Note: the PDK is modified. The flow below ran on ASAP7 with modified .lib files, in which the cells' delays, pin capacitances and power were randomly rescaled. The results are therefore not those of the original ASAP7. The other PDK files (.lef, .gds, wire RC) are unchanged.

`src/rtl/piezo_pkg.sv`:
```
// piezo_pkg: note half-period constants and decoder types,
// shared by the piezo buzzer driver and the tone decoder.
package piezo_pkg;

  localparam int NOTE_N = 9;

  typedef logic [3:0] note_idx_t;

  typedef enum logic [1:0] {
    IDLE,
    ACQ,
    LOCKED
  } dec_state_t;

  localparam logic [15:0] NOTE_DO  = 16'd11659;
  localparam logic [15:0] NOTE_RE  = 16'd10388;
  localparam logic [15:0] NOTE_MI  = 16'd9253;
  localparam logic [15:0] NOTE_PA  = 16'd8736;
  localparam logic [15:0] NOTE_SOL = 16'd7782;
  localparam logic [15:0] NOTE_RA  = 16'd6929;
  localparam logic [15:0] NOTE_SI  = 16'd6175;
  localparam logic [15:0] NOTE_HDO = 16'd5827;
  localparam logic [15:0] NOTE_HRE = 16'd5192;

  // Driver constant plus its fixed 2-cycle reload overhead
  function automatic logic [15:0] note_half(
    input note_idx_t k
  );
    logic [15:0] c;
    case (k)
      4'd0:    c = NOTE_DO;
      4'd1:    c = NOTE_RE;
      4'd2:    c = NOTE_MI;
      4'd3:    c = NOTE_PA;
      4'd4:    c = NOTE_SOL;
      4'd5:    c = NOTE_RA;
      4'd6:    c = NOTE_SI;
      4'd7:    c = NOTE_HDO;
      default: c = NOTE_HRE;
    endcase
    return c + 16'd2;
  endfunction

endpackage

```
`src/rtl/piezo_edge_sync.sv`:
```
// piezo_edge_sync: 2-FF synchronizer with a registered
// any-polarity edge pulse; flops reset to 1.
module piezo_edge_sync (
  input  logic clk_i,
  input  logic rst_i,
  input  logic d_i,
  output logic edge_o
);

  logic s1_q;
  logic s2_q;
  logic s3_q;
  logic edge_q;

  always_ff @(posedge clk_i) begin
    if (rst_i) begin
      s1_q   <= 1'b1;
      s2_q   <= 1'b1;
      s3_q   <= 1'b1;
      edge_q <= 1'b0;
    end else begin
      s1_q   <= d_i;
      s2_q   <= s1_q;
      s3_q   <= s2_q;
      edge_q <= s2_q ^ s3_q;
    end
  end

  assign edge_o = edge_q;

endmodule

```
`src/rtl/piezo_tone_decoder.sv`:
```
// piezo_tone_decoder: half-period meter and one-hot note decoder.
// Define PIEZO_DEC_PERIOD_OUT_EN to expose PERIOD_OUT.
module piezo_tone_decoder
  import piezo_pkg::*;
#(
  parameter logic [15:0] TOL       = 16'd64,
  parameter int          MATCH_CNT = 2,
  parameter logic [15:0] TIMEOUT   = 16'd16383
) (
  input  logic        CLK,
  input  logic        RESET,
  input  logic        TONE_IN,
  output logic [8:0]  KEY_OUT,
`ifdef PIEZO_DEC_PERIOD_OUT_EN
  output logic [15:0] PERIOD_OUT,
`endif
  output logic        NOTE_VALID
);

  localparam logic [2:0] LOCK_N = 3'(MATCH_CNT);

  logic              edge_w;
  logic [15:0]       cnt_q;
  dec_state_t        state_q;
  note_idx_t         cand_q;
  logic [2:0]        match_q;
  logic [8:0]        key_q;
  logic              valid_q;
  logic [NOTE_N-1:0] hit;
  note_idx_t         hit_idx;
  logic              hit_any;
  logic              same;
  logic [2:0]        nxt_match;
  logic signed [16:0] diff [NOTE_N];
  logic signed [16:0] mag  [NOTE_N];

  piezo_edge_sync u_sync (
    .clk_i  (CLK),
    .rst_i  (RESET),
    .d_i    (TONE_IN),
    .edge_o (edge_w)
  );

  always_comb begin
    hit     = '0;
    hit_idx = '0;
    for (int k = 0; k < NOTE_N; k++) begin
      diff[k] = $signed({1'b0, cnt_q})
              - $signed({1'b0, note_half(note_idx_t'(k))});
      mag[k]  = diff[k][16] ? -diff[k] : diff[k];
      hit[k]  = mag[k] <= $signed({1'b0, TOL});
      if (hit[k]) hit_idx = note_idx_t'(k);
    end
  end

  assign hit_any   = |hit;
  assign same      = (match_q != 3'd0) && (hit_idx == cand_q);
  assign nxt_match = same ? match_q + 3'd1 : 3'd1;

`ifdef PIEZO_DEC_PERIOD_OUT_EN
  logic [15:0] per_q;

  always_ff @(posedge CLK) begin
    if (RESET) begin
      per_q <= '0;
    end else if (cnt_q >= TIMEOUT) begin
      per_q <= '0;
    end else if (edge_w && state_q != IDLE) begin
      per_q <= cnt_q;
    end
  end

  assign PERIOD_OUT = per_q;
`endif

  always_ff @(posedge CLK) begin
    if (RESET) begin
      state_q <= IDLE;
      cnt_q   <= '0;
      cand_q  <= '0;
      match_q <= '0;
      key_q   <= '0;
      valid_q <= 1'b0;
    end else begin
      if (edge_w) begin
        cnt_q <= 16'd1;
      end else if (cnt_q < TIMEOUT) begin
        cnt_q <= cnt_q + 16'd1;
      end
      // Timeout wins over a coincident edge, which restarts timing
      if (cnt_q >= TIMEOUT || state_q == IDLE) begin
        state_q <= edge_w ? ACQ : IDLE;
        cand_q  <= '0;
        match_q <= '0;
        key_q   <= '0;
        valid_q <= 1'b0;
      end else if (edge_w) begin
        unique case (1'b1)
          !hit_any: begin
            state_q <= ACQ;
            cand_q  <= '0;
            match_q <= '0;
            key_q   <= '0;
            valid_q <= 1'b0;
          end
          hit_any && state_q == LOCKED
            && hit_idx == cand_q: begin
            state_q <= LOCKED;
          end
          hit_any && state_q == LOCKED
            && hit_idx != cand_q: begin
            state_q <= ACQ;
            cand_q  <= hit_idx;
            match_q <= 3'd1;
            key_q   <= '0;
            valid_q <= 1'b0;
          end
          hit_any && state_q != LOCKED: begin
            cand_q  <= hit_idx;
            match_q <= nxt_match;
            if (nxt_match == LOCK_N) begin
              state_q <= LOCKED;
              key_q   <= 9'b1 << hit_idx;
              valid_q <= 1'b1;
            end
          end
        endcase
      end
    end
  end

  assign KEY_OUT    = key_q;
  assign NOTE_VALID = valid_q;

endmodule
```
`config.mk`:
```
export PLATFORM = asap7
export DESIGN_NAME = piezo_tone_decoder
export DESIGN_NICKNAME = d
export VERILOG_FILES = /design/src/rtl/piezo_pkg.sv /design/src/rtl/piezo_edge_sync.sv /design/src/rtl/piezo_tone_decoder.sv
export SDC_FILE = /design/constraint.sdc
export NUM_CORES = 1
export LEC_CHECK = 0
export BC_NLDM_LIB_FILES = /design/modified/asap7sc7p5t_AO_RVT_FF_nldm_211120.lib /design/modified/asap7sc7p5t_INVBUF_RVT_FF_nldm_220122.lib /design/modified/asap7sc7p5t_OA_RVT_FF_nldm_211120.lib /design/modified/asap7sc7p5t_SIMPLE_RVT_FF_nldm_211120.lib /design/modified/asap7sc7p5t_SEQ_RVT_FF_nldm_220123.lib
export BUFFER_PORTS_ARGS = -buffer_cell BUFx2_ASAP7_75t_R
export CAP_MARGIN = 0
export CORE_ASPECT_RATIO = 2
export CORE_UTILIZATION = 25
export CORNER = BC
export CTS_CLUSTER_DIAMETER = 50
export CTS_CLUSTER_SIZE = 10
export DETAILED_ROUTE_END_ITERATION = 10
export GPL_ROUTABILITY_DRIVEN = 1
export SLEW_MARGIN = 15
export SYNTH_ARGS = -nofsm -noshare
export SYNTH_HDL_FRONTEND = slang
export SYNTH_SLANG_ARGS = --single-unit
```
`constraint.sdc`:
```
# times in ps, capacitances in fF
create_clock -name CLK -period 760 [get_ports CLK]
set_input_delay 76 -clock CLK [delete_from_list [all_inputs] [get_ports CLK]]
set_output_delay 76 -clock CLK [all_outputs]
set_load 1 [all_outputs]
```
`asap7_excerpts/config.mk`:
```
# From asap7/config.mk (excerpt)
# The design's config.mk overrides what is set with ?=.
export DONT_USE_CELLS          = *x1p*_ASAP7* *xp*_ASAP7*
export DONT_USE_CELLS          += SDF* ICG*
export PLACE_DENSITY ?= 0.60
export MIN_ROUTING_LAYER       ?= M2
export MIN_CLK_ROUTING_LAYER   ?= M4
export MAX_ROUTING_LAYER       ?= M7
```
`asap7_excerpts/tech.lef`:
```
# From asap7/lef/asap7_tech_1x_201209.lef (excerpt)
LAYER M1
  TYPE ROUTING ;
  DIRECTION VERTICAL ;
  PITCH 0.036 ;
  WIDTH 0.018 ;
END M1
LAYER M2
  TYPE ROUTING ;
  DIRECTION HORIZONTAL ;
  WIDTH 0.018 ;
  PITCH 0.045 0.036 ;
END M2
LAYER M3
  TYPE ROUTING ;
  DIRECTION VERTICAL ;
  PITCH 0.036 ;
  WIDTH 0.018 ;
END M3
LAYER M4
  TYPE ROUTING ;
  DIRECTION HORIZONTAL ;
  PITCH 0.048 ;
  WIDTH 0.024 ;
END M4
LAYER M5
  TYPE ROUTING ;
  DIRECTION VERTICAL ;
  PITCH 0.048 ;
  WIDTH 0.024 ;
END M5
LAYER M6
  TYPE ROUTING ;
  DIRECTION HORIZONTAL ;
  PITCH 0.064 ;
  WIDTH 0.032 ;
END M6
LAYER M7
  TYPE ROUTING ;
  DIRECTION VERTICAL ;
  PITCH 0.064 ;
  WIDTH 0.032 ;
  TYPE ROUTING ;
  DIRECTION VERTICAL ;
END M7
# From asap7/lef/asap7sc7p5t_28_R_1x_220121a.lef (excerpt)
SITE asap7sc7p5t
  CLASS CORE ;
  SIZE 0.054 BY 0.270 ;
END asap7sc7p5t
```
`asap7_excerpts/setRC.tcl`:
```
# From asap7/setRC.tcl (excerpt)
# kohm/um and fF/um, for estimates until the routed wires are extracted.
set_layer_rc -layer M2 -resistance 4.62311E-02 -capacitance 1.84542E-01
set_layer_rc -layer M3 -resistance 3.63251E-02 -capacitance 1.53955E-01
set_layer_rc -layer M4 -resistance 2.03083E-02 -capacitance 1.89434E-01
set_layer_rc -layer M5 -resistance 1.93005E-02 -capacitance 1.71593E-01
set_layer_rc -layer M6 -resistance 1.18619E-02 -capacitance 1.76146E-01
set_layer_rc -layer M7 -resistance 1.25311E-02 -capacitance 1.47030E-01
set_wire_rc -signal -resistance 3.23151E-02 -capacitance 1.73323E-01
set_wire_rc -clock -resistance 5.13971E-02 -capacitance 1.44549E-01
```
`asap7_excerpts/modified/cells.lib`:
```
/* Modified .lib (not the original ASAP7 values) */
/* An excerpt, not the whole library; the values are the modified ones that the flow read. It holds,
   for a selection of cell families, the type with the most total area after synthesis of run 1.
   Some cells of the worst setup path after layout of run 1 are included. Some of that path's arcs
   have their delay table, with only the index points near the path's slews and loads. Where several
   tables fit an arc's edges, the slowest sets its delay; tables that set no delay on this path are
   left out. The other tables are samples, cut to their first index points. Units and nominal
   conditions, the same in each file, are given once. Other cells, attributes and tables are
   omitted. */
/* /design/modified/asap7sc7p5t_AO_RVT_FF_nldm_211120.lib (modified) */
library (asap7sc7p5t_AO_RVT_FF_nldm_211120) {
  delay_model : table_lookup;
  capacitive_load_unit (1,ff);
  leakage_power_unit : "1pW";
  time_unit : "1ps";
  voltage_unit : "1V";
  nom_voltage : 0.77;
  lu_table_template (delay_template_7x7_x1) {
    variable_1 : input_net_transition;
    variable_2 : total_output_net_capacitance;
  }
  cell (AO21x1_ASAP7_75t_R) {
    area : 0.08748;
    leakage_power () {
      value : 86.1159;
    }
    pin (Y) {
      direction : output;
      function : "(A1 * A2) + (B)";
      max_capacitance : 46.08;
      timing () {
        related_pin : "B";
        timing_sense : positive_unate;
        timing_type : combinational;
        when : "(!A1 * A2)";
        cell_fall (delay_template_7x7_x1) {
          index_1 ("10, 20");
          index_2 ("0.72, 1.44");
          values ( \
            "18.0328, 20.4796", \
            "20.372, 22.8432" \
          );
        }
      }
    }
    pin (A1) {
      direction : input;
      capacitance : 0.688209;
      rise_capacitance : 0.688209;
      fall_capacitance : 0.678873;
    }
    pin (A2) {
      direction : input;
      capacitance : 0.703932;
      rise_capacitance : 0.703932;
      fall_capacitance : 0.703741;
    }
    pin (B) {
      direction : input;
      capacitance : 0.704254;
      rise_capacitance : 0.695768;
      fall_capacitance : 0.704254;
    }
  }
}
/* /design/modified/asap7sc7p5t_INVBUF_RVT_FF_nldm_220122.lib (modified) */
library (asap7sc7p5t_INVBUF_RVT_FF_nldm_211120) {
  lu_table_template (delay_template_7x7_x1) {
    variable_1 : input_net_transition;
    variable_2 : total_output_net_capacitance;
  }
  cell (BUFx2_ASAP7_75t_R) {
    area : 0.0729;
    leakage_power () {
      value : 90.4577;
    }
    pin (Y) {
      direction : output;
      function : "A";
      max_capacitance : 92.16;
      timing () {
        related_pin : "A";
        timing_sense : positive_unate;
        timing_type : combinational;
        cell_rise (delay_template_7x7_x1) {
          index_1 ("5, 10");
          index_2 ("1.44, 2.88, 5.76");
          values ( \
            "8.9831, 10.6021, 13.4728", \
            "10.0625, 11.6773, 14.5498" \
          );
        }
      }
    }
    pin (A) {
      direction : input;
      capacitance : 0.600124;
      rise_capacitance : 0.600124;
      fall_capacitance : 0.599774;
    }
  }
  cell (INVx1_ASAP7_75t_R) {
    area : 0.04374;
    leakage_power () {
      value : 47.2935;
    }
    pin (Y) {
      direction : output;
      function : "!A";
      max_capacitance : 46.08;
      timing () {
        related_pin : "A";
        timing_sense : negative_unate;
        timing_type : combinational;
        cell_fall (delay_template_7x7_x1) {
          index_1 ("40, 80, 160, 320");
          index_2 ("11.52, 23.04");
          values ( \
            "38.8616, 64.0982", \
            "50.3832, 76.1109", \
            "65.9665, 99.4184", \
            "86.0254, 130.264" \
          );
        }
      }
    }
    pin (A) {
      direction : input;
      capacitance : 0.683716;
      rise_capacitance : 0.683678;
      fall_capacitance : 0.683716;
    }
  }
}
/* /design/modified/asap7sc7p5t_OA_RVT_FF_nldm_211120.lib (modified) */
library (asap7sc7p5t_OA_RVT_FF_nldm_211120) {
  lu_table_template (delay_template_7x7_x1) {
    variable_1 : input_net_transition;
    variable_2 : total_output_net_capacitance;
  }
  cell (OA21x2_ASAP7_75t_R) {
    area : 0.10206;
    leakage_power () {
      value : 127.864;
    }
    pin (Y) {
      direction : output;
      function : "(A1 * B) + (A2 * B)";
      max_capacitance : 92.16;
    }
    pin (A1) {
      direction : input;
      capacitance : 0.562705;
      rise_capacitance : 0.555209;
      fall_capacitance : 0.562705;
    }
    pin (A2) {
      direction : input;
      capacitance : 0.590126;
      rise_capacitance : 0.590126;
      fall_capacitance : 0.590063;
    }
    pin (B) {
      direction : input;
      capacitance : 0.579052;
      rise_capacitance : 0.579052;
      fall_capacitance : 0.572619;
    }
  }
  cell (OAI21x1_ASAP7_75t_R) {
    area : 0.11664;
    pin (Y) {
      direction : output;
      function : "(!A1 * !A2) + (!B)";
      max_capacitance : 46.08;
      timing () {
        related_pin : "A2";
        timing_sense : negative_unate;
        timing_type : combinational;
        cell_fall (delay_template_7x7_x1) {
          index_1 ("40, 80");
          index_2 ("5.76, 11.52");
          values ( \
            "25.3379, 38.7987", \
            "31.1543, 46.4827" \
          );
        }
      }
    }
    pin (A1) {
      direction : input;
      capacitance : 1.12768;
      rise_capacitance : 1.12768;
      fall_capacitance : 1.11468;
    }
    pin (A2) {
      direction : input;
      capacitance : 0.981817;
      rise_capacitance : 0.980625;
      fall_capacitance : 0.981817;
    }
    pin (B) {
      direction : input;
      capacitance : 1.25479;
      rise_capacitance : 1.25423;
      fall_capacitance : 1.25479;
    }
  }
}
/* /design/modified/asap7sc7p5t_SIMPLE_RVT_FF_nldm_211120.lib (modified) */
library (asap7sc7p5t_SIMPLE_RVT_FF_nldm_250407) {
  lu_table_template (delay_template_7x7) {
    variable_1 : input_net_transition;
    variable_2 : total_output_net_capacitance;
  }
  power_lut_template (power_template_7x7) {
    variable_1 : input_transition_time;
    variable_2 : total_output_net_capacitance;
  }
  cell (AND2x2_ASAP7_75t_R) {
    area : 0.08748;
    cell_leakage_power : 153.534;
    leakage_power () {
      value : 153.534;
    }
    pin (Y) {
      direction : output;
      function : "(A * B)";
      max_capacitance : 92.16;
      timing () {
        related_pin : "A";
        timing_sense : positive_unate;
        timing_type : combinational;
        cell_fall (delay_template_7x7) {
          index_1 ("80, 160");
          index_2 ("1.44, 2.88, 5.76");
          values ( \
            "32.8654, 35.4446, 39.5663", \
            "43.7361, 46.6062, 51.0493" \
          );
        }
      }
      internal_power () {
        related_pin : "B";
        rise_power (power_template_7x7) {
          index_1 ("5, 10, 20");
          index_2 ("1.44, 2.88, 5.76");
          values ( \
            "0.542826, 0.560953, 0.5784", \
            "0.534617, 0.550462, 0.569675", \
            "0.524288, 0.534088, 0.554668" \
          );
        }
      }
    }
    pin (A) {
      direction : input;
      capacitance : 0.656011;
      rise_capacitance : 0.656011;
      fall_capacitance : 0.642914;
    }
    pin (B) {
      direction : input;
      capacitance : 0.669333;
      rise_capacitance : 0.668321;
      fall_capacitance : 0.669333;
    }
  }
  cell (MAJx2_ASAP7_75t_R) {
    area : 0.13122;
    cell_leakage_power : 203.87;
    leakage_power () {
      value : 203.87;
    }
    pin (Y) {
      direction : output;
      function : "(A * B) + (A * C) + (B * C)";
      max_capacitance : 92.16;
      timing () {
        related_pin : "A";
        timing_sense : positive_unate;
        timing_type : combinational;
        cell_rise (delay_template_7x7) {
          index_1 ("5, 10, 20");
          index_2 ("1.44, 2.88");
          values ( \
            "20.4299, 23.5907", \
            "22.2055, 25.3614", \
            "25.7178, 28.8643" \
          );
        }
      }
    }
    pin (A) {
      direction : input;
      capacitance : 0.811909;
      rise_capacitance : 0.811909;
      fall_capacitance : 0.811533;
    }
    pin (B) {
      direction : input;
      capacitance : 1.53836;
      rise_capacitance : 1.52477;
      fall_capacitance : 1.53836;
    }
    pin (C) {
      direction : input;
      capacitance : 1.32478;
      rise_capacitance : 1.32165;
      fall_capacitance : 1.32478;
    }
  }
  cell (NAND2x1_ASAP7_75t_R) {
    area : 0.08748;
    cell_leakage_power : 91.2785;
    leakage_power () {
      value : 91.2785;
    }
    pin (Y) {
      direction : output;
      function : "(!A) + (!B)";
      max_capacitance : 46.08;
    }
    pin (A) {
      direction : input;
      capacitance : 1.14372;
      rise_capacitance : 1.14372;
      fall_capacitance : 1.10803;
    }
    pin (B) {
      direction : input;
      capacitance : 1.14538;
      rise_capacitance : 1.14368;
      fall_capacitance : 1.14538;
    }
  }
  cell (NAND3x1_ASAP7_75t_R) {
    area : 0.16038;
    pin (Y) {
      direction : output;
      function : "(!A) + (!B) + (!C)";
      max_capacitance : 46.08;
      timing () {
        related_pin : "B";
        timing_sense : negative_unate;
        timing_type : combinational;
        cell_rise (delay_template_7x7) {
          index_1 ("20, 40");
          index_2 ("2.88, 5.76");
          values ( \
            "20.0123, 27.7344", \
            "26.2333, 34.5935" \
          );
        }
      }
    }
    pin (A) {
      direction : input;
      capacitance : 1.50592;
      rise_capacitance : 1.50125;
      fall_capacitance : 1.50592;
    }
    pin (B) {
      direction : input;
      capacitance : 1.46488;
      rise_capacitance : 1.46488;
      fall_capacitance : 1.4173;
    }
    pin (C) {
      direction : input;
      capacitance : 1.41341;
      rise_capacitance : 1.41341;
      fall_capacitance : 1.36073;
    }
  }
  cell (NOR2x1_ASAP7_75t_R) {
    area : 0.08748;
    cell_leakage_power : 61.4697;
    leakage_power () {
      value : 61.4697;
    }
    pin (Y) {
      direction : output;
      function : "(!A * !B)";
      max_capacitance : 46.08;
      timing () {
        related_pin : "A";
        timing_sense : negative_unate;
        timing_type : combinational;
        cell_rise (delay_template_7x7) {
          index_1 ("5, 10");
          index_2 ("0.72, 1.44");
          values ( \
            "4.59917, 5.87965", \
            "5.42528, 6.74663" \
          );
        }
      }
    }
    pin (A) {
      direction : input;
      capacitance : 1.07855;
      rise_capacitance : 1.04222;
      fall_capacitance : 1.07855;
    }
    pin (B) {
      direction : input;
      capacitance : 1.09315;
      rise_capacitance : 1.09315;
      fall_capacitance : 1.09121;
    }
  }
  cell (OR3x1_ASAP7_75t_R) {
    area : 0.08748;
    cell_leakage_power : 100.473;
    leakage_power () {
      value : 100.473;
    }
    pin (Y) {
      direction : output;
      function : "(A) + (B) + (C)";
      max_capacitance : 46.08;
    }
    pin (A) {
      direction : input;
      capacitance : 0.738675;
      rise_capacitance : 0.738675;
      fall_capacitance : 0.737288;
    }
    pin (B) {
      direction : input;
      capacitance : 0.692901;
      rise_capacitance : 0.67965;
      fall_capacitance : 0.692901;
    }
    pin (C) {
      direction : input;
      capacitance : 0.730283;
      rise_capacitance : 0.715474;
      fall_capacitance : 0.730283;
    }
  }
  cell (OR4x1_ASAP7_75t_R) {
    area : 0.10206;
    pin (Y) {
      direction : output;
      function : "(A) + (B) + (C) + (D)";
      max_capacitance : 46.08;
      timing () {
        related_pin : "D";
        timing_sense : positive_unate;
        timing_type : combinational;
        cell_fall (delay_template_7x7) {
          index_1 ("10, 20, 40");
          index_2 ("5.76, 11.52");
          values ( \
            "43.0261, 57.5669", \
            "44.5706, 59.1277", \
            "47.2209, 61.7946" \
          );
        }
      }
    }
    pin (A) {
      direction : input;
      capacitance : 0.742331;
      rise_capacitance : 0.742331;
      fall_capacitance : 0.740579;
    }
    pin (B) {
      direction : input;
      capacitance : 0.693419;
      rise_capacitance : 0.680423;
      fall_capacitance : 0.693419;
    }
    pin (C) {
      direction : input;
      capacitance : 0.691937;
      rise_capacitance : 0.677623;
      fall_capacitance : 0.691937;
    }
    pin (D) {
      direction : input;
      capacitance : 0.712401;
      rise_capacitance : 0.696837;
      fall_capacitance : 0.712401;
    }
  }
  cell (XNOR2x2_ASAP7_75t_R) {
    area : 0.16038;
    cell_leakage_power : 220.742;
    leakage_power () {
      value : 220.742;
    }
    pin (Y) {
      direction : output;
      function : "(A * B) + (!A * !B)";
      max_capacitance : 92.16;
      timing () {
        related_pin : "B";
        timing_sense : negative_unate;
        timing_type : combinational;
        when : "!A";
        cell_fall (delay_template_7x7) {
          index_1 ("20, 40, 80, 160");
          index_2 ("1.44, 2.88, 5.76");
          values ( \
            "33.7579, 36.9188, 42.116", \
            "36.9822, 40.1141, 45.2666", \
            "41.4957, 44.6039, 49.7781", \
            "47.3736, 50.5102, 55.7034" \
          );
        }
      }
      internal_power () {
        related_pin : "B";
        rise_power (power_template_7x7) {
          index_1 ("5, 10, 20");
          index_2 ("1.44, 2.88");
          values ( \
            "1.07626, 1.09324", \
            "1.06598, 1.08195", \
            "1.05974, 1.07603" \
          );
        }
      }
    }
    pin (A) {
      direction : input;
      capacitance : 0.974016;
      rise_capacitance : 0.968247;
      fall_capacitance : 0.974016;
    }
    pin (B) {
      direction : input;
      capacitance : 0.912906;
      rise_capacitance : 0.912906;
      fall_capacitance : 0.826395;
    }
  }
}
/* /design/modified/asap7sc7p5t_SEQ_RVT_FF_nldm_220123.lib (modified) */
library (asap7sc7p5t_SEQ_RVT_FF_nldm_220123) {
  lu_table_template (delay_template_7x7) {
    variable_1 : input_net_transition;
    variable_2 : total_output_net_capacitance;
  }
  power_lut_template (passive_power_template_7x1) {
    variable_1 : input_transition_time;
  }
  cell (DFFHQNx1_ASAP7_75t_R) {
    area : 0.2916;
    leakage_power () {
      value : 159.74;
    }
    pin (QN) {
      direction : output;
      function : "IQN";
      max_capacitance : 46.08;
      timing () {
        related_pin : "CLK";
        timing_sense : non_unate;
        timing_type : rising_edge;
        cell_rise (delay_template_7x7) {
          index_1 ("5, 10, 20, 40");
          index_2 ("23.04, 46.08");
          values ( \
            "78.4113, 126.65", \
            "79.6604, 127.89", \
            "81.72, 129.958", \
            "84.6904, 132.92" \
          );
        }
      }
    }
    pin (CLK) {
      direction : input;
      capacitance : 0.642072;
      rise_capacitance : 0.636462;
      fall_capacitance : 0.642072;
      internal_power () {
        when : "(!D * !QN)";
        fall_power (passive_power_template_7x1) {
          index_1 ("5, 10");
          values ( \
            "0.693441, 0.687844" \
          );
        }
      }
    }
    pin (D) {
      direction : input;
      capacitance : 0.76426;
      rise_capacitance : 0.76426;
      fall_capacitance : 0.761685;
    }
    ff (IQN,IQNN) {
      clocked_on : "CLK";
      next_state : "!D";
    }
  }
}
```
Results with the modified .lib:
# --- Use of the excerpt's cells after synthesis of run 1 ---
synth_cells_by_type:
  columns: ["cell_type", "n", "total_area_um2"]
  rows:
  - ["DFFHQNx1", 39, 11.372]
  - ["XNOR2x2", 41, 6.576]
  - ["AND2x2", 60, 5.249]
  - ["OA21x2", 44, 4.491]
  - ["AO21x1", 51, 4.461]
  - ["NAND2x1", 47, 4.112]
  - ["BUFx2", 53, 3.864]
  - ["NOR2x1", 34, 2.974]
  - ["OR3x1", 34, 2.974]
  - ["OAI21x1", 25, 2.916]
  - ["OR4x1", 22, 2.245]
  - ["INVx1", 48, 2.100]
  - ["NAND3x1", 8, 1.283]
  - ["MAJx2", 1, 0.131]
  - ["other types (32)", 263, 32.018]
  - ["all cells", 770, 86.766]

# --- Slew, load and delay along the final worst setup path of run 1 ---
# With extracted wires. A load is pins plus wire; the timer also models wire resistance, so a delay can differ from the table's value at that load.
layout_launch:
  path_type: "register to register"
  launch_clk_at_ps: 27.3
layout_arcs:
  columns: ["cell_type", "arc", "edge_in_out", "wire_delay_in_ps", "input_slew_ps", "fanout", "output_load_fF", "arc_delay_ps"]
  rows:
  - ["DFFHQNx1", "CLK to QN", "rise to rise", 0.0, 12.4, 24, 25.29, 81.0]
  - ["INVx1", "A to Y", "rise to fall", 1.4, 132.5, 15, 16.75, 72.0]
  - ["AND2x2", "A to Y", "fall to fall", 6.3, 111.1, 2, 1.53, 37.3]
  - ["AO21x1", "A1 to Y", "fall to fall", 0.0, 10.7, 3, 3.17, 25.2]
  - ["AND5x1", "D to Y", "fall to fall", 0.4, 21.8, 1, 0.66, 22.1]
  - ["OR5x1", "C to Y", "fall to fall", 0.0, 7.6, 1, 0.88, 31.9]
  - ["AO21x1", "B to Y", "fall to fall", 0.1, 12.6, 1, 1.03, 19.6]
  - ["OR5x2", "B to Y", "fall to fall", 0.1, 10.0, 4, 4.99, 44.5]
  - ["NAND3x1", "B to Y", "fall to rise", 0.7, 25.7, 6, 5.67, 29.2]
  - ["XNOR2x2", "B to Y", "rise to fall", 0.6, 43.5, 2, 1.56, 37.6]
  - ["OR4x1", "D to Y", "fall to fall", 0.2, 11.5, 8, 9.27, 51.3]
  - ["AOI21x1", "A1 to Y", "fall to rise", 1.2, 56.4, 12, 8.58, 42.8]
  - ["OAI21x1", "A2 to Y", "rise to fall", 0.5, 67.9, 10, 9.27, 38.0]
  - ["AO21x2", "A1 to Y", "fall to fall", 0.6, 63.8, 1, 0.83, 34.1]
layout_capture:
  arrival_ps: 605.9
  required_time_ps: 784.2
  slack_ps: 178.2

Results with the modified .lib:
==> results of run 1 <==
[path summary, 6_finish.rpt]
check,start,to,depth (start not counted)
max,cnt_q[7]$_SDFFE_PP0N_,KEY_OUT[7]$_SDFFE_PP0P_,13
min,u_sync.s1_q$_SDFF_PP1_,u_sync.s2_q$_SDFF_PP1_,1
max reg2reg,cnt_q[7]$_SDFFE_PP0N_,KEY_OUT[7]$_SDFFE_PP0P_,13
min reg2reg,u_sync.s1_q$_SDFF_PP1_,u_sync.s2_q$_SDFF_PP1_,1
[cells in the final DEF, fill, tap and decap left out, types with 3 or more instances in the layout]
| cell | n |
|---|---|
| AND2x2_ASAP7_75t_R | 60 |
| AO21x1_ASAP7_75t_R | 51 |
| AND3x1_ASAP7_75t_R | 49 |
| INVx1_ASAP7_75t_R | 48 |
| NAND2x1_ASAP7_75t_R | 47 |
| OA21x2_ASAP7_75t_R | 44 |
| XNOR2x2_ASAP7_75t_R | 41 |
| DFFHQNx1_ASAP7_75t_R | 39 |
| OR3x1_ASAP7_75t_R | 34 |
| NOR2x1_ASAP7_75t_R | 34 |
| OA211x2_ASAP7_75t_R | 28 |
| OAI21x1_ASAP7_75t_R | 25 |
| OR2x2_ASAP7_75t_R | 22 |
| OR4x1_ASAP7_75t_R | 22 |
| AND4x1_ASAP7_75t_R | 19 |
| AOI21x1_ASAP7_75t_R | 17 |
| OR5x1_ASAP7_75t_R | 16 |
| AND5x1_ASAP7_75t_R | 14 |
| AO221x1_ASAP7_75t_R | 12 |
| BUFx2_ASAP7_75t_R | 12 |
| AOI211x1_ASAP7_75t_R | 11 |
| AO21x2_ASAP7_75t_R | 10 |
| BUFx3_ASAP7_75t_R | 9 |
| NAND3x1_ASAP7_75t_R | 8 |
| AO31x2_ASAP7_75t_R | 6 |
| AOI221x1_ASAP7_75t_R | 5 |
| NOR3x1_ASAP7_75t_R | 5 |
| AO32x1_ASAP7_75t_R | 5 |
| BUFx8_ASAP7_75t_R | 5 |
| AOI22x1_ASAP7_75t_R | 4 |
| AO211x2_ASAP7_75t_R | 4 |
| XNOR2x1_ASAP7_75t_R | 4 |
| OA22x2_ASAP7_75t_R | 4 |
| OA31x2_ASAP7_75t_R | 3 |
| AO22x1_ASAP7_75t_R | 3 |
[state kept, by name, summed over array words and instances, names as in the netlist]
signal         count
u_sync.s2_q        1
cand_q             4
u_sync.s1_q        1
u_sync.s3_q        1
NOTE_VALID         1
u_sync.edge_o      1
state_q            2
KEY_OUT            9
cnt_q             16
match_q            3
[cells by family (layout without fill, tap and decap cells)]
family,after synthesis,in the layout,share of synthesized area
buffers and inverters,113,78,0.0842
flip-flops,39,39,0.131
adder cells (fa/ha/maj),1,1,0.00151
AO/OA/AOI/OAI,236,236,0.329
XOR/XNOR,46,46,0.0857
AND/OR/NAND/NOR,335,335,0.368
[worst max-delay path, delay by kind of cell, from the launching register on]
family          cells  cell delay, ps
xor+xnor            1              38
buf+inv             1              72
flops               1              81
simple gates        6             216
compound gates      5             160
[layout make-up]
type | instances | area (um2) | share of cell area
Clock buffer | 5 | 0.875 | 0.00971
Clock inverter | 3 | 0.219 | 0.00243
Inverter | 48 | 2.10 | 0.0233
Multi-Input combinational cell | 618 | 68.1 | 0.756
Sequential cell | 39 | 11.4 | 0.126
Tap cell | 194 | 5.66 | 0.0628
Timing Repair Buffer | 22 | 1.81 | 0.0201
[routing by layer]
metal  vias to the layer above  track usage  part of all wire
M1                        2747            -                 -
M2                        4043        0.108              0.26
M3                         344        0.187              0.61
M4                          82      0.00730             0.044
M5                           0       0.0392             0.079
M6                           0            0                 0
M7                           -            0                 0
[power by group through the flow]
| stage | Clock [mW] | Combinational (mW) | Sequential [mW] |
|---|---|---|---|
| detailed placement | 0 | 0.0116 | 0.0809 |
| finish | 0.0628 | 0.0117 | 0.0787 |
| global placement | 0 | 0.0115 | 0.0809 |
| global route | 0.0655 | 0.0122 | 0.0789 |
| CTS | 0.0632 | 0.0117 | 0.0788 |
| floorplan | 0 | 0.0136 | 0.0779 |
==> results.rst, run 1 <==
.. list-table::
   :header-rows: 1

   * - Metric
     - Value
   * - Area growth from synthesis to layout
     - 3.86%
   * - Cell area reported after detailed placement
     - 89.0 um2
   * - Count of hold buffers inserted by post-cts repair
     - 0
   * - Worst reg2reg setup slack
     - 178 ps
   * - Yosys top cell area share
     - 0.131
   * - Avg WL per Cell
     - 2.78 um
   * - Required @ worst endpoint
     - 784 ps
   * - Result of the run
     - complete, no violations
   * - Largest area contributor in the synthesized netlist
     - DFFHQNx1_ASAP7_75t_R
   * - Distinct cells, synth
     - 46
   * - Worst-case hold slack
     - 27.8 ps
   * - Clock slew at reported path FFs
     - 12 ps
   * - Net switching fraction of the power
     - 0.314
   * - Cells taking the most area after synthesis
     - DFFHQNx1_ASAP7_75t_R (13%), XNOR2x2_ASAP7_75t_R (7.6%), AND2x2_ASAP7_75t_R (6.0%)
   * - Relative contribution of the clock network to total power
     - 0.410
   * - Setup TNS
     - 0 ps
   * - Clock latency of the later-clocked register in the worst-skew pair
     - 28 ps
   * - Number of setup violations in the final report
     - 0
   * - Max FO, Critical Path
     - 24
   * - M3 wire len
     - 1.59 mm
   * - Clk root buf
     - BUFx8_ASAP7_75t_R
   * - Post-synthesis instance total
     - 770
   * - Most frequent cell on the critical path
     - AO21x1_ASAP7_75t_R
   * - Number of sinks handled by clock tree synthesis
     - 39
   * - Number of placement rows
     - 97
   * - Placed instance count
     - 921
   * - Final Cell Area
     - 90.1 um2
   * - Maximum operating frequency
     - 1720 MHz
   * - Port Buffers
     - 12
   * - Fin crit share
     - 0.766
   * - Worst setup slack after layout
     - 178 ps
   * - Detailed Route Iter0 Violations
     - 174
   * - Weighted congestion at the end of routability-driven global placement
     - 0.653
   * - Setup repair after global routing missed its margin
     - no
   * - Count leader, synth
     - AND2x2_ASAP7_75t_R
   * - Initial Util
     - 0.252
   * - I/O Pins
     - 13
   * - Sequential power share
     - 0.514
   * - Register bit total from synthesis
     - 39
   * - Clock period minus worst slack
     - 582 ps
   * - Net Count, Synth
     - 773
   * - Final count of pins violating max slew
     - 0
   * - Via count of the first global-routing pass
     - 6710
   * - Clk buf depth
     - 2
   * - Fraction of registers with async set or reset after synthesis
     - 0
   * - Filler cell count
     - 1553
   * - Switching power total
     - 0.0482 mW
   * - Routed vias
     - 7216
   * - Commonest cells in the synthesized netlist
     - AND2x2_ASAP7_75t_R (60), BUFx2_ASAP7_75t_R (53), AO21x1_ASAP7_75t_R (51)
   * - Final wirelength
     - 2.58 mm
   * - Crit path arrival time
     - 606 ps
   * - Length of routed M4 wiring
     - 114 um
   * - Max rail drop VDD
     - 1.04 mV
   * - Largest net degree at the start of global routing
     - 32
   * - Mapped Area
     - 86.8 um2
   * - Clock tree skew after final layout
     - 2.79 ps
   * - Least-Margin Pin Slew
     - 151 ps
   * - Core region area
     - 344 um2
   * - Crit. End Element
     - register
   * - Internal power
     - 0.105 mW
   * - Slew headroom
     - 0.529
   * - Die width
     - 15.2 um
   * - Count of antenna-violating nets left after detailed routing
     - 0
   * - Global route total overflow
     - 0
   * - Delay contributed by the slowest stage of the critical path
     - 81 ps
   * - HPWL after detailed placement
     - 2.07 mm
   * - Total routed wire length on the M2 layer
     - 680 um
   * - Global-route wire length before repair
     - 3.80 mm
   * - Htree depth
     - 2
   * - Worst setup slack before clock tree synthesis
     - 183 ps
   * - Final cell count without fillers
     - 929
   * - Sort of element at the start of the critical path
     - register
   * - Post-CTS setup buffer count
     - 0
   * - Iteration count of the initial detailed-routing pass
     - 4
   * - Max_cap viols
     - 0
   * - Count of synthesis-stage warnings from yosys
     - 1
   * - CP Cell Sequence
     - INVx1 > AND2x2 > AO21x1 > AND5x1 > OR5x1 > AO21x1 > OR5x2 > NAND3x1 > XNOR2x2 > OR4x1 > AOI21x1 > OAI21x1 > AO21x2
   * - Power per cell area
     - 1700 nW/um2
   * - Hold Vio Cnt, Final
     - 0
   * - Overall routing resource usage
     - 0.0720
   * - Number of remaining DRC errors
     - 0
   * - Hold/Removal Path Class
     - register to register
   * - PostCTS Resize Cnt
     - 0
   * - CTS tree
     - built
   * - Diodes inserted
     - 0
   * - Part of the total power dissipated in combinational logic
     - 0.076
   * - Fraction of the core area covered by cells at the end of the flow
     - 0.262
   * - Leakage power summed over all cells
     - 83.0 nW
   * - Path type of the worst setup path
     - register to register
   * - Cell with the largest stage delay on the worst path
     - DFFHQNx1_ASAP7_75t_R
   * - Fin nets
     - 737
   * - Floorplan die height
     - 28.3 um
   * - TritonCTS Buffers
     - 5
   * - Vias per cell
     - 7.77
   * - Post-layout power
     - 0.153 mW
   * - Most instantiated flip-flop cell in the synthesis netlist
     - DFFHQNx1_ASAP7_75t_R
   * - Post-Synthesis Mean Instance Area
     - 0.113 um2
   * - Share of layout cells above drive strength 1
     - 0.356
   * - Die outline area
     - 430 um2
   * - Fraction of the yosys area taken by sequential cells
     - 0.131
Power figures use the tool's default switching activity.
==> run 2, diff against run 1 <==
--- a/config.mk
+++ b/config.mk
@@ -5,6 +5,7 @@
 export SDC_FILE = /design/constraint.sdc
 export NUM_CORES = 1
 export LEC_CHECK = 0
+export ABC_AREA = 1
 export BC_NLDM_LIB_FILES = /design/modified/asap7sc7p5t_AO_RVT_FF_nldm_211120.lib /design/modified/asap7sc7p5t_INVBUF_RVT_FF_nldm_220122.lib /design/modified/asap7sc7p5t_OA_RVT_FF_nldm_211120.lib /design/modified/asap7sc7p5t_SIMPLE_RVT_FF_nldm_211120.lib /design/modified/asap7sc7p5t_SEQ_RVT_FF_nldm_220123.lib
 export BUFFER_PORTS_ARGS = -buffer_cell BUFx2_ASAP7_75t_R
 export CAP_MARGIN = 0
==> constraint.sdc (replaced) <==
# times in ps, capacitances in fF
create_clock -name CLK -period 494 [get_ports CLK]
set_input_delay 49.4 -clock CLK [delete_from_list [all_inputs] [get_ports CLK]]
set_output_delay 49.4 -clock CLK [all_outputs]
set_load 1 [all_outputs]
Results with the modified .lib:
==> results.rst, run 2 <==
.. list-table::
   :header-rows: 1

   * - Metric
     - Value
   * - Area growth from synthesis to layout
     - 6.13%
   * - Hold Vio Cnt, Final
     - 0 (unchanged)
   * - Clock tree skew after final layout
     - 2.37 ps (-0.419 ps)
   * - Fraction of registers with async set or reset after synthesis
     - 0 (unchanged)
   * - Count of synthesis-stage warnings from yosys
     - 1 (unchanged)
   * - Reg2Reg Capture Point
     - KEY_OUT[3]$_SDFFE_PP0P_
   * - Largest net degree at the start of global routing
     - 19 (-41%)
   * - Count leader, synth
     - NOR2x1_ASAP7_75t_R
   * - Max FO, Critical Path
     - 11 (-54%)
   * - Slew headroom
     - 0.714 (+0.185)
   * - Via count of the first global-routing pass
     - 7390 (+10%)
   * - Crit path arrival time
     - 450 ps (-156 ps)
   * - Detailed Route Iter0 Violations
     - 39 (-78%)
   * - Fin crit share
     - 0.875 (+0.109)
   * - Max_cap viols
     - 0 (unchanged)
   * - Diodes inserted
     - 0 (unchanged)
   * - Result of the run
     - complete, no violations
   * - Maximum operating frequency
     - 2310 MHz (+35%)
   * - Count of hold buffers inserted by post-cts repair
     - 0 (unchanged)
   * - Start of the worst register-to-register path
     - cnt_q[3]$_SDFFE_PP0N_
   * - Largest Register
     - cnt_q
   * - Number of setup violations in the final report
     - 0 (unchanged)
   * - Setup repair after global routing missed its margin
     - no
   * - Endpoint of the worst hold path
     - u_sync.s2_q$_SDFF_PP1_
   * - Post-Synthesis Mean Instance Area
     - 0.108 um2 (-4.0%)
   * - Fraction of the yosys area taken by sequential cells
     - 0.102 (-0.0294)
   * - Final Cell Area
     - 119 um2 (+32%)
   * - Iteration count of the initial detailed-routing pass
     - 3 (-1)
   * - Mapped Area
     - 112 um2 (+29%)
   * - Leakage power summed over all cells
     - 92.4 nW (+11%)
   * - Number of placement rows
     - 110 (+13%)
   * - Most instantiated flip-flop cell in the synthesis netlist
     - DFFHQNx1_ASAP7_75t_R
   * - Register bit total from synthesis
     - 39 (unchanged)
   * - Routed vias
     - 7215 (-0.014%)
   * - Flip-flop count of the largest register after layout
     - 16 (unchanged)
   * - Required @ worst endpoint
     - 512 ps (-272 ps)
   * - Weighted congestion at the end of routability-driven global placement
     - 0.581 (-11%)
   * - Filler cell count
     - 2057 (+32%)
   * - CTS tree
     - built
   * - Die width
     - 17.0 um (+12%)
   * - Fraction of the core area covered by cells at the end of the flow
     - 0.268 (+0.00585)
   * - Clk buf depth
     - 2 (unchanged)
   * - Highest-count cells in the layout ignoring fill and taps
     - NOR2x1_ASAP7_75t_R (386), NOR3x1_ASAP7_75t_R (150), INVx1_ASAP7_75t_R (143)
   * - Crit. End Element
     - register
   * - Avg WL per Cell
     - 1.90 um (-32%)
   * - Global route total overflow
     - 0 (unchanged)
   * - Sort of element at the start of the critical path
     - register
   * - Post-CTS setup buffer count
     - 0 (unchanged)
   * - Number of remaining DRC errors
     - 0 (unchanged)
   * - HPWL after detailed placement
     - 2.12 mm (+2.3%)
   * - Port Buffers
     - 12 (unchanged)
   * - Fin nets
     - 1042 (+41%)
   * - Net Count, Synth
     - 1037 (+34%)
   * - Depth of the most critical reg-to-reg path
     - 25 (+12)
   * - Power per cell area
     - 2060 nW/um2 (+21%)
   * - Clock latency of the later-clocked register in the worst-skew pair
     - 27 ps (about the same)
   * - Number of sinks handled by clock tree synthesis
     - 39 (unchanged)
   * - Floorplan die height
     - 31.9 um (+13%)
   * - Setup TNS
     - 0 ps (unchanged)
   * - Cells taking the most area after synthesis
     - NOR2x1_ASAP7_75t_R (30%), NOR3x1_ASAP7_75t_R (22%), DFFHQNx1_ASAP7_75t_R (10%)
   * - Clock period minus worst slack
     - 432 ps (-150 ps)
   * - Count of antenna-violating nets left after detailed routing
     - 0 (unchanged)
   * - Htree depth
     - 2 (unchanged)
   * - Clk root buf
     - BUFx8_ASAP7_75t_R
   * - Max rail drop VDD
     - 1.32 mV (+27%)
   * - I/O Pins
     - 13 (unchanged)
   * - Leading cell type in the layout, fill and taps excluded
     - NOR2x1_ASAP7_75t_R
   * - Commonest cells in the synthesized netlist
     - NOR2x1_ASAP7_75t_R (386), NOR3x1_ASAP7_75t_R (150), INVx1_ASAP7_75t_R (143)
   * - Least-Margin Pin Slew
     - 91.5 ps (-59.1 ps)
   * - Path type of the worst setup path
     - register to register
   * - Share of layout cells above drive strength 1
     - 0.180 (-0.176)
   * - Global-route wire length before repair
     - 3.74 mm (-1.6%)
   * - Largest area contributor in the synthesized netlist
     - NOR2x1_ASAP7_75t_R
   * - Core region area
     - 443 um2 (+29%)
   * - Initial Util
     - 0.253 (about the same)
   * - Cell area reported after detailed placement
     - 118 um2 (+32%)
   * - Overall routing resource usage
     - 0.0553 (-0.0167)
   * - Worst reg2reg setup slack
     - 62 ps (-116 ps)
   * - Hold Path Depth
     - 1 (unchanged)
   * - Vias per cell
     - 5.73 (-26%)
   * - Worst hold path startpoint
     - u_sync.s1_q$_SDFF_PP1_
   * - PostCTS Resize Cnt
     - 0 (unchanged)
   * - Distinct cells, synth
     - 36 (-22%)
   * - Clock slew at reported path FFs
     - 11 ps (-2 ps)
   * - Final count of pins violating max slew
     - 0 (unchanged)
   * - Final wirelength
     - 2.39 mm (-7.6%)
   * - Post-synthesis instance total
     - 1034 (+34%)
   * - Hold/Removal Path Class
     - register to register
   * - Die outline area
     - 541 um2 (+26%)
   * - Yosys top cell area share
     - 0.302 (+0.171)
   * - TritonCTS Buffers
     - 5 (unchanged)
-- run 2: metal layers --
metal | track usage | wire [um]
M2 | 0.0818 | 642
M3 | 0.163 | 1650
M4 | 0.00329 | 55
M5 | 0.00725 | 34
M6 | 0 | 0
M7 | 0 | 0
-- run 2: cells by family (layout without fill, tap and decap cells) --
| family | Yosys count | count (layout) | share of synthesized area |
|---|---|---|---|
| and+or+nand+nor | 704 | 704 | 0.700 |
| xor gates and xnor gates | 16 | 16 | 0.0231 |
| AOI/OAI and AO/OA | 72 | 72 | 0.0729 |
| buffers and inverters | 203 | 208 | 0.102 |
| DFF | 39 | 39 | 0.102 |
-- run 2: worst max path at each step --
stage / from / end / slack (ps)
3_3_place_gp: cnt_q[3]$_SDFFE_PP0N_ / KEY_OUT[8]$_SDFFE_PP0P_ / 66
4_1_cts: cnt_q[3]$_SDFFE_PP0N_ / KEY_OUT[3]$_SDFFE_PP0P_ / 63
2_1_floorplan: cnt_q[15]$_SDFFE_PP0N_ / NOTE_VALID$_SDFFE_PP0P_ / 165
5_1_grt: cnt_q[3]$_SDFFE_PP0N_ / KEY_OUT[8]$_SDFFE_PP0P_ / 42
3_5_place_dp: cnt_q[3]$_SDFFE_PP0N_ / KEY_OUT[0]$_SDFFE_PP0P_ / 62
6_report: cnt_q[3]$_SDFFE_PP0N_ / KEY_OUT[3]$_SDFFE_PP0P_ / 62
-- run 2: report_power, final --
part	internal (mW)	total (mW)	leakage [nW]	switching, mW
logic	0.0105	0.0340	84.8	0.0234
registers	0.115	0.119	6.70	0.00396
clock network	0.0392	0.0910	0.910	0.0518
total	0.165	0.244	92.4	0.0791
-- run 2: cell type report --
type / count / area (um2) / area share
multi-input cells: 792 / 89.0 / 0.750
flip-flops and latches: 39 / 11.4 / 0.0958
inverters: 169 / 8.15 / 0.0687
well taps: 220 / 6.42 / 0.0541
repair buffers: 32 / 2.68 / 0.0226
clock buffers: 5 / 0.875 / 0.00737
clock inverters: 2 / 0.131 / 0.00111
-- run 2: critical path: stages, from the launching register on --
cell and delay [ps]:
DFFHQNx1_ASAP7_75t_R 59, NAND2x2_ASAP7_75t_R 35, NOR2x1_ASAP7_75t_R 18, NOR2x2_ASAP7_75t_R 13, NOR2x2_ASAP7_75t_R 10, NOR2x2_ASAP7_75t_R 12
NOR2x2_ASAP7_75t_R 11, OAI21x1_ASAP7_75t_R 43, NOR2x1_ASAP7_75t_R 22, NOR2x1_ASAP7_75t_R 8, NOR2x1_ASAP7_75t_R 6, NOR2x1_ASAP7_75t_R 7
NAND3x1_ASAP7_75t_R 8, NOR2x1_ASAP7_75t_R 13, NOR2x1_ASAP7_75t_R 8, INVx2_ASAP7_75t_R 9, NOR2x2_ASAP7_75t_R 10, INVx4_ASAP7_75t_R 10
NOR2x2_ASAP7_75t_R 9, NOR3x1_ASAP7_75t_R 6, INVx1_ASAP7_75t_R 6, OAI21x1_ASAP7_75t_R 19, NOR3x2_ASAP7_75t_R 28, INVx6_ASAP7_75t_R 21
NOR2x1_ASAP7_75t_R 9, NOR3x1_ASAP7_75t_R 6
-- run 2: stage by stage --
stage / setup slack [ps] / hold slack, ps / power [mW] / instances
after floorplan: 165 / 25.8 / 0.155 / 1034
final: 62.0 / 25.9 / 0.244 / 1259
after detailed placement: 61.7 / 26.0 / 0.157 / 1252
after global placement: 65.7 / 26.0 / 0.156 / 1252
after global routing: 42.1 / 26.6 / 0.250 / 1259
after CTS: 63.0 / 25.8 / 0.245 / 1259
==> run 3, diff against run 2 <==
==> constraint.sdc (replaced) <==
# times in ps, capacitances in fF
create_clock -name CLK -period 450 [get_ports CLK]
set_input_delay 45 -clock CLK [delete_from_list [all_inputs] [get_ports CLK]]
set_output_delay 45 -clock CLK [all_outputs]
set_load 1 [all_outputs]
Results with the modified .lib:
==> results.rst, run 3 (synthesis gave the netlist of run 2 again) <==
.. list-table::
   :header-rows: 1

   * - Metric
     - Value
   * - Result of the run
     - complete, no violations
   * - Least-Margin Pin Slew
     - 81.1 ps (-10.4 ps)
   * - I/O Pins
     - 13 (unchanged)
   * - Final count of pins violating max slew
     - 0 (unchanged)
   * - Levels on crit path
     - 25 (unchanged)
   * - Diodes inserted
     - 0 (unchanged)
   * - Maximum operating frequency
     - 2560 MHz (+11%)
   * - Port Buffers
     - 12 (unchanged)
   * - Max_cap viols
     - 0 (unchanged)
   * - Largest Register
     - cnt_q
   * - Vias per cell
     - 5.85 (+2.2%)
   * - Sort of element at the start of the critical path
     - register
   * - Cell family with the largest share of critical-path delay
     - simple AND/OR/NAND/NOR gates
   * - Clk buf depth
     - 2 (unchanged)
   * - Max FO, Critical Path
     - 9 (-2)
   * - HPWL after detailed placement
     - 2.16 mm (+2.0%)
   * - Largest net degree at the start of global routing
     - 19 (unchanged)
   * - Share of layout cells above drive strength 1
     - 0.190 (+0.0101)
   * - Crit path arrival time
     - 411 ps (-39 ps)
   * - Clock slew at reported path FFs
     - 12 ps (+2 ps)
   * - Depth of the most critical reg-to-reg path
     - 25 (unchanged)
   * - Count of hold buffers inserted by post-cts repair
     - 0 (unchanged)
   * - Die width
     - 17.0 um (unchanged)
   * - Floorplan die height
     - 31.9 um (unchanged)
   * - Global route total overflow
     - 0 (unchanged)
   * - Power per cell area
     - 2280 nW/um2 (+11%)
   * - Iteration count of the initial detailed-routing pass
     - 2 (-1)
   * - Most frequent cell on the critical path
     - NOR2x1_ASAP7_75t_R
   * - Path type of the worst setup path
     - register to register
   * - Number of setup violations in the final report
     - 0 (unchanged)
   * - Flip-flop count of the largest register after layout
     - 16 (unchanged)
   * - Clk root buf
     - BUFx8_ASAP7_75t_R
   * - Routed vias
     - 7447 (+3.2%)
   * - Delay contributed by the slowest stage of the critical path
     - 56 ps (-3 ps)
   * - Clock latency of the later-clocked register in the worst-skew pair
     - 28 ps (about the same)
   * - Crit. End Element
     - register
   * - Highest-count cells in the layout ignoring fill and taps
     - NOR2x1_ASAP7_75t_R (386), NOR3x1_ASAP7_75t_R (150), INVx1_ASAP7_75t_R (143)
   * - Fin nets
     - 1054 (+1.2%)
   * - Placed instance count
     - 1264 (+0.96%)
   * - Max rail drop VDD
     - 1.43 mV (+8.7%)
   * - Core region area
     - 443 um2 (unchanged)
   * - Fin crit share
     - 0.868 (-0.00647)
   * - Setup repair after global routing missed its margin
     - no
   * - PostCTS Resize Cnt
     - 0 (unchanged)
   * - Leakage power summed over all cells
     - 94.1 nW (+1.8%)
   * - Post-layout power
     - 0.274 mW (+12%)
   * - Final wirelength
     - 2.43 mm (+1.9%)
   * - M3 wire len
     - 1.60 mm (-3.3%)
   * - Top routing layer in use
     - M7
   * - TritonCTS Buffers
     - 5 (unchanged)
   * - Length of routed M4 wiring
     - 44 um (-20%)
   * - Number of sinks handled by clock tree synthesis
     - 39 (unchanged)
   * - Slew headroom
     - 0.747 (+0.0326)
   * - Hold Vio Cnt, Final
     - 0 (unchanged)
   * - Weighted congestion at the end of routability-driven global placement
     - 0.601 (+3.6%)
   * - Clock tree skew after final layout
     - 3.06 ps (+0.686 ps)
   * - Number of remaining DRC errors
     - 0 (unchanged)
   * - Initial Util
     - 0.253 (unchanged)
   * - Leading cell type in the layout, fill and taps excluded
     - NOR2x1_ASAP7_75t_R
   * - Number of placement rows
     - 110 (unchanged)
   * - Detailed Route Iter0 Violations
     - 46 (+18%)
   * - Setup TNS
     - 0 ps (unchanged)
   * - Final cell count without fillers
     - 1272 (+1.0%)
   * - Hold Path Depth
     - 3 (+2)
   * - WP buf/inv
     - 3 (-1)
   * - Via count of the first global-routing pass
     - 7398 (+0.11%)
   * - Worst setup slack after layout
     - 59.3 ps (-2.61 ps)
   * - Cell with the largest stage delay on the worst path
     - DFFHQNx1_ASAP7_75t_R
   * - Htree depth
     - 2 (unchanged)
   * - Die outline area
     - 541 um2 (unchanged)
   * - CTS tree
     - built
   * - Clock period minus worst slack
     - 391 ps (-41.4 ps)
   * - Global-route wire length before repair
     - 3.72 mm (-0.48%)
   * - Worst setup slack before clock tree synthesis
     - 55.9 ps (-5.77 ps)
   * - Required @ worst endpoint
     - 470 ps (-42 ps)
   * - Final Cell Area
     - 120 um2 (+1.0%)
   * - Avg WL per Cell
     - 1.91 um (+0.89%)
   * - Total routed wire length on the M2 layer
     - 656 um (+2.2%)
   * - Count of antenna-violating nets left after detailed routing
     - 0 (unchanged)
   * - Hold/Removal Path Class
     - input pin to register
   * - Overall routing resource usage
     - 0.0552 (about the same)
   * - Cell area reported after detailed placement
     - 119 um2 (+0.94%)
   * - Area growth from synthesis to layout
     - 7.20%
   * - Post-CTS setup buffer count
     - 0 (unchanged)
   * - Filler cell count
     - 2087 (+1.5%)
-- run 3: metal layers --
metal / global-route usage / vias up
M1: - / 3180
M2: 0.0779 / 4043
M3: 0.156 / 163
M4: 0.00344 / 57
M5: 0.0195 / 2
M6: 0 / 2
M7: 0.00166 / -
-- run 3: cell type report --
| class | count | area [um2] | share of cell area |
|---|---|---|---|
| flip-flops and latches | 39 | 11.4 | 0.0949 |
| repair buffers | 44 | 3.79 | 0.0316 |
| multi-input cells | 792 | 89.0 | 0.743 |
| clock buffers | 5 | 0.875 | 0.00730 |
| clock inverters | 3 | 0.219 | 0.00182 |
| well taps | 220 | 6.42 | 0.0535 |
| inverters | 169 | 8.15 | 0.0680 |
-- run 3: path summary, 6_finish.rpt --
| check | startpoint | endpoint | slack, ps |
|---|---|---|---|
| max | cnt_q[4]$_SDFFE_PP0N_ | KEY_OUT[6]$_SDFFE_PP0P_ | 59 |
| min | TONE_IN | u_sync.s1_q$_SDFF_PP1_ | 24 |
| max reg2reg | cnt_q[4]$_SDFFE_PP0N_ | KEY_OUT[6]$_SDFFE_PP0P_ | 59 |
| min reg2reg | u_sync.s1_q$_SDFF_PP1_ | u_sync.s2_q$_SDFF_PP1_ | 28 |
-- run 3: power by group --
part	switching [mW]	internal, mW
clock network	0.0604	0.0445
logic	0.0277	0.0120
registers	0.00279	0.126
-- run 3: worst register-to-register path: stages (launching register included) --
cell and delay, ps:
DFFHQNx1_ASAP7_75t_R 56, INVx4_ASAP7_75t_R 20, NOR2x1_ASAP7_75t_R 13, NOR2x1_ASAP7_75t_R 17
AND2x4_ASAP7_75t_R 22, NOR2x2_ASAP7_75t_R 11, OAI21x1_ASAP7_75t_R 41, NOR2x1_ASAP7_75t_R 14
NOR2x1_ASAP7_75t_R 9, NOR2x1_ASAP7_75t_R 6, NOR2x1_ASAP7_75t_R 5, NOR2x1_ASAP7_75t_R 4
INVx1_ASAP7_75t_R 6, NOR2x1_ASAP7_75t_R 6, NAND2x1_ASAP7_75t_R 11, OAI21x1_ASAP7_75t_R 19
NOR2x2_ASAP7_75t_R 14, NOR2x2_ASAP7_75t_R 7, NOR2x2_ASAP7_75t_R 6, NOR2x2_ASAP7_75t_R 7
NAND2x2_ASAP7_75t_R 13, OAI21x1_ASAP7_75t_R 19, NOR3x2_ASAP7_75t_R 22, BUFx3_ASAP7_75t_R 22
NOR2x2_ASAP7_75t_R 8, NOR3x2_ASAP7_75t_R 6
-- run 3: stage by stage --
| step | util | hold slack (ps) |
|---|---|---|
| detailed placement | 0.268 | 26.2 |
| global route | 0.271 | 23.5 |
| global placement | 0.268 | 25.9 |
| CTS | 0.271 | 24.0 |
| floorplan | - | 25.8 |
| finish | 0.271 | 23.7 |
